File: src/rtl/fourstate_step_driver.sv
// Drives a four-state pulse-counting Moore machine (codes 1->2->3->4->2...) to a requested code
// with single-cycle step pulses, then checks the fed-back code. Optional macro: FB_RESYNC_EN.
module fourstate_step_driver #(
    parameter int unsigned STEP_GAP = 1
) (
    input  logic       clock,
    input  logic       reset,
    input  logic       req_valid,
    input  logic [2:0] req_code,
    output logic       req_ready,
    output logic       step,
    input  logic [2:0] fb_code,
    output logic       done,
    output logic       resp_err,
    output logic       err,
    output logic [2:0] dbg_state
);

    // Handshake: a request transfers on a posedge where req_valid && req_ready; req_code is
    // sampled only then, and req_ready is high only while idle.
    typedef enum logic [2:0] {
        S_IDLE   = 3'd0,
        S_PULSE  = 3'd1,
        S_GAP    = 3'd2,
        S_SETTLE = 3'd3,
        S_CHECK  = 3'd4,
        S_DONE   = 3'd5
    } state_t;

    localparam logic [3:0] GAP_LEN = 4'(STEP_GAP);

    state_t     state_q, state_d;
    logic [2:0] model_q, model_d;
    logic [2:0] target_q, target_d;
    logic [1:0] pulse_cnt_q, pulse_cnt_d;
    logic [3:0] gap_cnt_q, gap_cnt_d;
    logic       resp_err_q, resp_err_d;
    logic       err_q, err_d;
`ifdef FB_RESYNC_EN
    logic       resync_q, resync_d;
`endif

    // Code 1 is only the power-on state; once left it can never be re-entered.
    function automatic logic reachable(input logic [2:0] m, input logic [2:0] t);
        return (t >= 3'd1) && (t <= 3'd4) && !((t == 3'd1) && (m != 3'd1));
    endfunction

    function automatic logic [1:0] steps_to(input logic [2:0] m, input logic [2:0] t);
        logic [1:0] n;
        if (t == m)          n = 2'd0;
        else if (m == 3'd1)  n = 2'(t - 3'd1);
        else if (t < m)      n = 2'(t - m + 3'd3);
        else                 n = 2'(t - m);
        return n;
    endfunction

    always_ff @(posedge clock or negedge reset) begin
        if (!reset) begin
            state_q     <= S_IDLE;
            model_q     <= 3'd1;
            target_q    <= 3'd1;
            pulse_cnt_q <= 2'd0;
            gap_cnt_q   <= 4'd0;
            resp_err_q  <= 1'b0;
            err_q       <= 1'b0;
`ifdef FB_RESYNC_EN
            resync_q    <= 1'b0;
`endif
        end else begin
            state_q     <= state_d;
            model_q     <= model_d;
            target_q    <= target_d;
            pulse_cnt_q <= pulse_cnt_d;
            gap_cnt_q   <= gap_cnt_d;
            resp_err_q  <= resp_err_d;
            err_q       <= err_d;
`ifdef FB_RESYNC_EN
            resync_q    <= resync_d;
`endif
        end
    end

    always_comb begin
        state_d     = state_q;
        model_d     = model_q;
        target_d    = target_q;
        pulse_cnt_d = pulse_cnt_q;
        gap_cnt_d   = gap_cnt_q;
        resp_err_d  = resp_err_q;
        err_d       = err_q;
`ifdef FB_RESYNC_EN
        resync_d    = resync_q;
`endif
        case (state_q)
            S_IDLE: begin
                if (req_valid) begin
                    target_d = req_code;
`ifdef FB_RESYNC_EN
                    resync_d = 1'b0;
`endif
                    if (!reachable(model_q, req_code)) begin
                        resp_err_d = 1'b1;
                        err_d      = 1'b1;
                        state_d    = S_DONE;
                    end else if (steps_to(model_q, req_code) == 2'd0) begin
                        state_d = S_CHECK;
                    end else begin
                        pulse_cnt_d = steps_to(model_q, req_code);
                        state_d     = S_PULSE;
                    end
                end
            end
            S_PULSE: begin
                model_d     = (model_q == 3'd4) ? 3'd2 : model_q + 3'd1;
                pulse_cnt_d = pulse_cnt_q - 2'd1;
                if (GAP_LEN != 4'd0) begin
                    gap_cnt_d = GAP_LEN - 4'd1;
                    state_d   = S_GAP;
                end else if (pulse_cnt_q != 2'd1) begin
                    state_d = S_PULSE;
                end else begin
                    state_d = S_SETTLE;
                end
            end
            S_GAP: begin
                if (gap_cnt_q != 4'd0) begin
                    gap_cnt_d = gap_cnt_q - 4'd1;
                end else begin
                    state_d = (pulse_cnt_q != 2'd0) ? S_PULSE : S_SETTLE;
                end
            end
            S_SETTLE: state_d = S_CHECK;
            S_CHECK: begin
                if (fb_code == model_q) begin
                    resp_err_d = 1'b0;
                    state_d    = S_DONE;
                end else begin
                    resp_err_d = 1'b1;
                    err_d      = 1'b1;
                    state_d    = S_DONE;
`ifdef FB_RESYNC_EN
                    // One chance per request to trust the machine and re-aim from where it really is.
                    if (!resync_q && fb_code >= 3'd1 && fb_code <= 3'd4) begin
                        resync_d = 1'b1;
                        model_d  = fb_code;
                        if (reachable(fb_code, target_q)) begin
                            resp_err_d  = 1'b0;
                            err_d       = err_q;
                            pulse_cnt_d = steps_to(fb_code, target_q);
                            state_d     = (steps_to(fb_code, target_q) == 2'd0) ? S_CHECK : S_PULSE;
                        end
                    end
`endif
                end
            end
            S_DONE:  state_d = S_IDLE;
            default: state_d = S_IDLE;
        endcase
    end

    always_comb begin
        req_ready = (state_q == S_IDLE);
        step      = (state_q == S_PULSE);
        done      = (state_q == S_DONE);
        resp_err  = resp_err_q;
        err       = err_q;
        dbg_state = state_q;
    end

endmodule

File: config.mk
export PLATFORM = asap7
export DESIGN_NAME = fourstate_step_driver
export DESIGN_NICKNAME = d
export VERILOG_FILES = /design/src/rtl/fourstate_step_driver.sv
export SDC_FILE = /design/constraint.sdc
export NUM_CORES = 1
export LEC_CHECK = 0
export BUFFER_PORTS_ARGS = -buffer_cell BUFx2_ASAP7_75t_R
export CORE_MARGIN = 2.5
export CORE_UTILIZATION = 30
export CORNER = BC
export CTS_CLUSTER_SIZE = 16
export DETAILED_ROUTE_END_ITERATION = 6
export HOLD_SLACK_MARGIN = 15.0
export PLACE_DENSITY = 0.5
export SLEW_MARGIN = 20
export SYNTH_ARGS = -nofsm -noshare
export SYNTH_HDL_FRONTEND = slang
export SYNTH_SLANG_ARGS = --single-unit
File: constraint.sdc
# times in ps, capacitances in fF
create_clock -name clock -period 260 [get_ports clock]
set_input_delay 13 -clock clock [delete_from_list [all_inputs] [get_ports clock]]
set_output_delay 13 -clock clock [all_outputs]
set_load 3 [all_outputs]
==> results.tsv, run 1 <==
stage	metric	value	unit
status	status	finished, final reports clean	
setup_path	Setup crit start kind	flop	
final_layout	share of cells above drive strength 1	33.9	%
die	Starting Density	31.2	%
detailed_routing	# DRC	0	
setup_path	family with the most delay on the worst path	flip-flops	
synthesis	Synth cell types	32	
die	core box area	54.3	um^2
synthesis	Area contributors post-synth	DFFASRHQNx1 (31%), AO21x1 (6.7%), OR3x1 (5.7%), AND3x1 (4.7%), NAND2x1 (4.7%)	
placed_design	DP Wirelength	281	um
sta	Final Hold Violating Endpoints	0	
setup_path	CP Capture Type	output port	
synthesis	commonest register cell after synthesis	DFFASRHQNx1	
detailed_routing	drt wl/cell	1.61	um
sta	worst-margin pin slew	79.0	ps
final_layout	nets@finish	175	
setup_path	crit path max-delay cell type	DFFASRHQNx1	
clock_tree	clk buf depth	2	
setup_path	CP arrival	197	ps
final_layout	Util after Layout	36.6	%
sta	setup slack after layout	49.9	ps
final_layout	Antenna Cells	0	
sta	final setup fails	0	
detailed_routing	First DRT Iteration DRCs	24	
sta	Final Critical Period	210	ps
clock_tree	clk slew on worst S/H paths	20	ps
placed_design	Port Buffer Count	16	
global_route	largest net degree at the start of global routing	15	
sta	RSZ-0062 raised after global routing	false	
clock_tree	H-tree depth	1	
sta	total negative setup slack	0	ps
detailed_routing	via count	1268	
setup_path	r2r setup slk	50	ps
min_path	Worst Hold Class	in2async	
synthesis	synthesis-stage register bit count	14	
die	die footprint	157	um^2
final_layout	fillers	303	
setup_path	R2R Path End	pulse_cnt_q[1]	
power_and_ir_drop	Leak	10.5	nW
sta	pins over their slew limit	0	
global_route	vias in the first global route	1213	
die	die height	12.5	um
global_route	Tot GR Track Use	2.87	%
power_and_ir_drop	PwrDens	28700	nW/um^2
clock_tree	CTS tree	done	
detailed_routing	Detailed Route WL	353	um
power_and_ir_drop	total power	0.572	mW
clock_tree	CTS Sinks	14	
placed_design	pre-CTS WS	51.7	ps
die	Chip Width	12.5	um
die	IO Pins	17	
placed_design	GP Congestion	0.561	
final_layout	P&R area growth vs syn	17.6	%
synthesis	cell taking the most area after synthesis	DFFASRHQNx1	
setup_path	critical path class	reg2out	
setup_path	WP buf/inv	3	
synthesis	Mapped Avg Cell Area	0.123	um^2
synthesis	mapped cell area	16.9	um^2
clock_tree	Root Driver	BUFx2	
global_route	first-pass GRT wire length	582	um
sta	Post-Route Skew	1.84	ps
detailed_routing	drt pass-1 iters	3	
sta	f_max	4.76	GHz
synthesis	YS warnings	1	
synthesis	Yosys top cell area share	31.4	%
clock_tree	Clk Latency, worst-skew pair	32	ps
sta	Relative slew margins	75.3	%
die	site row count	27	
detailed_routing	Routed Antenna Nets	0	
setup_path	CP Cell Sequence	INVx2, OR3x1, INVx3, BUFx2	
setup_path	Worst EP required	247	ps
synthesis	ys async rst share	100	%
setup_path	r2r worst-path depth	6	
global_route	Overflow after GRT	0	
job	MaxCap Viol Count	0	
detailed_routing	Via density	5.79	
sta	Final period util	80.8	%
synthesis	Seq/Total Area, Yosys	31.4	%
setup_path	critical path peak fanout	11	
power_and_ir_drop	maximum vdd drop	0.00419	V
setup_path	Critical Path Stages	4	
clock_tree	TritonCTS buffer count	3	
setup_path	Reg2Reg Launch Point	model_q[2]	
synthesis	Mapped Cells	138	
setup_path	CP max stage delay	70	ps
[sequential cells by signal (all words and copies together), names as in the netlist]
signal / count
dbg_state: 3
gap_cnt_q: 4
pulse_cnt_q: 2
model_q: 3
err: 1
resp_err: 1
[tightest hold or removal path, cell delays in order]
cell and delay, ps:
BUFx2 10, BUFx2 11, BUFx2 11, BUFx2 26
[power by group]
group,internal (mW),total [mW],switching (mW)
combinational,0.176,0.352,0.176
clock,0.0329,0.0623,0.0294
sequential,0.105,0.158,0.0528
total,0.314,0.572,0.258
[routing by layer]
layer | routed length, um | GRT usage (%)
M2 | 144 | 6.32
M3 | 170 | 5.46
M4 | 27 | 1.22
M5 | 10 | 0.953
M6 | 0 | 0
M7 | 0 | 0
[timing repair]
action                    CTS  global route
resized for setup           0             0
hold buffers                3             0
setup buffers               0             0
hold endpoints to repair   14             0
[cell usage after synthesis, types with 2 or more instances]
master / count
AOI21x1: 3
BUFx2: 3
AND4x1: 2
AND3x1: 9
BUFx6f: 3
AOI211x1: 2
OA211x2: 5
INVx1: 17
AND2x2: 5
OR3x1: 11
BUFx3: 3
NAND2x1: 9
DFFASRHQNx1: 14
AO32x1: 3
NOR2x1: 6
OR2x2: 6
OA22x2: 2
OAI21x1: 3
XNOR2x2: 3
OA21x2: 5
AO21x1: 13
[layout by cell type, fill, tap and decap left out]
cell type,netlist,final
AND2x2,5,5
AND3x1,9,9
AND3x2,1,1
AND4x1,2,2
AND5x1,1,1
AO21x1,13,13
AO221x1,1,1
AO32x1,3,3
AOI211x1,2,2
AOI21x1,3,3
AOI22x1,1,1
BUFx2,3,22
BUFx3,3,1
BUFx8,0,1
DFFASRHQNx1,14,14
INVx1,17,17
INVx2,1,1
INVx3,1,1
MAJx2,1,1
NAND2x1,9,9
NOR2x1,6,6
OA211x2,5,5
OA21x2,5,5
OA221x2,1,1
OA22x2,2,2
OAI21x1,3,3
OR2x2,6,6
OR3x1,11,11
TIEHIx1,1,14
XNOR2x2,3,3
XOR2x2,1,1
[cells by family after synthesis]
| logic type | Yosys count | synth area share (%) |
|---|---|---|
| compound gates | 39 | 26.3 |
| xor+xnor | 4 | 3.79 |
| flops | 14 | 31.4 |
| fa+ha+maj | 1 | 0.775 |
| buf+inv | 29 | 11.3 |
| other cells | 1 | 0.258 |
| simple gates | 50 | 26.3 |
[worst max path at each step]
stage	start	end	slack, ps
final	dbg_state[1]	step	50
after floorplan	dbg_state[2]	pulse_cnt_q[1]	66
after global placement	model_q[2]	pulse_cnt_q[1]	55
after detailed placement	model_q[2]	pulse_cnt_q[1]	52
after global routing	dbg_state[2]	step	39
after CTS	dbg_state[1]	step	49
[metrics by stage]
| stage | cells | hold slack (ps) | area [um^2] |
|---|---|---|---|
| final | 219 | 16.2 | 19.9 |
| after global routing | 219 | 17.0 | 19.9 |
| after CTS | 219 | 15.7 | 19.9 |
| after detailed placement | 212 | 19.0 | 19.3 |
| after global placement | 212 | 18.6 | 19.3 |
| after floorplan | 151 | -12.8 | 17.5 |
[layout make-up]
type | count | area (um^2) | area share [%]
Sequential cell | 14 | 5.31 | 26.7
Clock buffer | 4 | 0.394 | 1.98
Tie cell | 14 | 0.612 | 3.08
Tap cell | 54 | 1.57 | 7.91
Multi-Input combinational cell | 94 | 9.67 | 48.6
Timing Repair Buffer | 20 | 1.47 | 7.40
Inverter | 19 | 0.875 | 4.40
No activity file was read; power rests on OpenSTA's default activity.
==> run 2, diff against run 1 <==
==> constraint.sdc (replaced) <==
# times in ps, capacitances in fF
create_clock -name clock -period 220 [get_ports clock]
set_input_delay 11 -clock clock [delete_from_list [all_inputs] [get_ports clock]]
set_output_delay 11 -clock clock [all_outputs]
set_load 3 [all_outputs]
==> run 2 against run 1 <==
- setup slack got worse by 26 ps
- sequential cell count did not move
- non-clock buffer count grew 6
- die area is the same
- critical path type is now reg2reg
==> results.tsv, run 2 (synthesized netlist as in run 1, its figures left out) <==
stage	metric	value	unit	change
clock_tree	CTS Sinks	14		unchanged
sta	total negative setup slack	0	ps	unchanged
placed_design	dpl cell area	19.8	um^2	+2.7%
setup_path	crit path max-delay cell type	DFFASRHQNx1		
sta	Final Critical Period	196	ps	
setup_path	CP Cell Sequence	BUFx3, OR3x1, OAI21x1, AO32x1, OR3x1, OR2x2, AO32x1		
sta	setup slack after layout	23.6	ps	-26.3 ps
final_layout	post-layout instance area	20.4	um^2	+2.6%
sta	smallest hold slack	15.8	ps	-0.370 ps
power_and_ir_drop	Sw Share	44.3	%	-0.86 points
final_layout	max reg flops	4		unchanged
sta	Post-Route Skew	2.56	ps	+0.716 ps
sta	final setup fails	0		unchanged
die	Chip Width	12.5	um	unchanged
final_layout	most common cell after layout, fill and taps aside	BUFx2		
power_and_ir_drop	internal power	0.393	mW	+25%
power_and_ir_drop	Leak	11.0	nW	+4.5%
clock_tree	CTS tree	done		
setup_path	critical path class	reg2reg		
clock_tree	clk buf depth	2		unchanged
clock_tree	H-tree depth	1		unchanged
sta	Relative slew margins	80.6	%	+5.3 points
die	die height	12.5	um	unchanged
power_and_ir_drop	clock power share	10.3	%	-0.6 points
detailed_routing	via count	1304		+2.8%
power_and_ir_drop	Reg power frac	24.5	%	-3.2 points
placed_design	pre-CTS WS	29.3	ps	-22.4 ps
placed_design	cell count after placement	218		+2.8%
sta	Final period util	89.3	%	
final_layout	P&R area growth vs syn	20.7	%	
die	core box area	54.3	um^2	unchanged
power_and_ir_drop	maximum vdd drop	0.00606	V	+45%
clock_tree	Clk Latency, worst-skew pair	32	ps	about the same
sta	f_max	5.09	GHz	
setup_path	Worst EP required	239	ps	-8 ps
detailed_routing	Routed Antenna Nets	0		unchanged
power_and_ir_drop	total power	0.705	mW	+23%
power_and_ir_drop	PwrDens	34500	nW/um^2	+20%
global_route	vias in the first global route	1231		+1.5%
die	IO Pins	17		unchanged
detailed_routing	Detailed Route WL	357	um	+1.1%
global_route	largest net degree at the start of global routing	15		unchanged
clock_tree	TritonCTS buffer count	3		unchanged
power_and_ir_drop	Comb power frac	65.2	%	+3.7 points
final_layout	final cell count without fillers	225		+2.7%
setup_path	critical path peak fanout	7		-4
setup_path	CP arrival	215	ps	+18 ps
detailed_routing	drt pass-1 iters	3		unchanged
sta	pins over their slew limit	0		unchanged
sta	RSZ-0062 raised after global routing	false		
detailed_routing	# DRC	0		unchanged
placed_design	DP Wirelength	293	um	+4.5%
sta	worst-margin pin slew	62.0	ps	-17.0 ps
final_layout	share of cells above drive strength 1	36.3	%	+2.3 points
global_route	Top Usage Layer GRT	M2		
detailed_routing	drt wl/cell	1.59	um	-1.6%
die	Starting Density	31.2	%	unchanged
global_route	Overflow after GRT	0		unchanged
power_and_ir_drop	Psw	0.312	mW	+21%
clock_tree	clk slew on worst S/H paths	21	ps	about the same
setup_path	CP max stage delay	53	ps	-17 ps
min_path	Worst Hold Class	in2async		
die	die footprint	157	um^2	unchanged
die	site row count	27		unchanged
placed_design	Port Buffer Count	16		unchanged
global_route	M3 GRT Util	5.69	%	+0.24 points
setup_path	CP Capture Type	flop		
detailed_routing	First DRT Iteration DRCs	50		+110%
final_layout	nets@finish	181		+3.4%
placed_design	GP Congestion	0.546		-2.7%
clock_tree	Root Driver	BUFx2		
status	status	finished, final reports clean		
final_layout	fillers	289		-4.6%
global_route	Tot GR Track Use	2.91	%	+0.040 points
global_route	global routing usage on M2	6.22	%	-0.092 points
final_layout	commonest cells after routing, fill and taps aside	BUFx2 (22), INVx1 (17), DFFASRHQNx1 (14), TIEHIx1 (14), AO21x1 (13)		
final_layout	Util after Layout	37.6	%	+0.97 points
sta	Final Hold Violating Endpoints	0		unchanged
job	MaxCap Viol Count	0		unchanged
global_route	first-pass GRT wire length	593	um	+1.9%
detailed_routing	Via density	5.80		about the same
final_layout	Biggest register	gap_cnt_q		
final_layout	Antenna Cells	0		unchanged
setup_path	Setup crit start kind	flop		
global_route	M4 Resource Use GR	1.11	%	-0.10 points
==> run 2: power groups by stage <==
stage	Sequential, mW	Clock, mW	Combinational, mW
5_1_grt	0.177	0.0753	0.483
3_5_place_dp	0.176	0	0.460
3_3_place_gp	0.174	0	0.457
2_1_floorplan	0.148	0	0.429
6_report	0.173	0.0725	0.460
4_1_cts	0.173	0.0731	0.462
==> run 2: final timing paths <==
check	from	end	slack, ps	depth (start not counted)
worst max-delay path	model_q[2]	pulse_cnt_q[1]	24	7
worst min-delay path	reset	gap_cnt_q[3]	16	4
worst max register to register	model_q[2]	pulse_cnt_q[1]	24	7
worst min register to register	err	err	49	2
max in group asynchronous	reset	model_q[0]	175	4
min in group clock	req_valid	dbg_state[0]	16	4
==> run 2: final cells by class <==
| cell class | count | area (um^2) | share of cell area [%] |
|---|---|---|---|
| Multi-Input combinational cell | 94 | 9.67 | 47.3 |
| Timing Repair Buffer | 26 | 2.00 | 9.78 |
| Clock buffer | 4 | 0.394 | 1.93 |
| Inverter | 19 | 0.875 | 4.28 |
| Sequential cell | 14 | 5.31 | 26.0 |
| Tap cell | 54 | 1.57 | 7.71 |
| Tie cell | 14 | 0.612 | 3.00 |
==> run 2: repair_timing <==
action / CTS / global route
hold endpoints to repair: 14 / 0
setup buffers: 0 / 0
hold buffers: 3 / 0
resized for setup: 0 / 0
==> run 2: layer usage <==
layer,routed length (um),vias up
M3,172,50
M1,-,523
M4,27,8
M2,143,723
M7,0,-
M6,0,0
M5,14,0
==> run 2: worst max-delay path: cells and delay by family (launching register included) <==
kind / cells / cell delay [ps]
buf+inv: 1 / 24
simple gates: 3 / 57
compound gates: 3 / 48
flops: 1 / 53
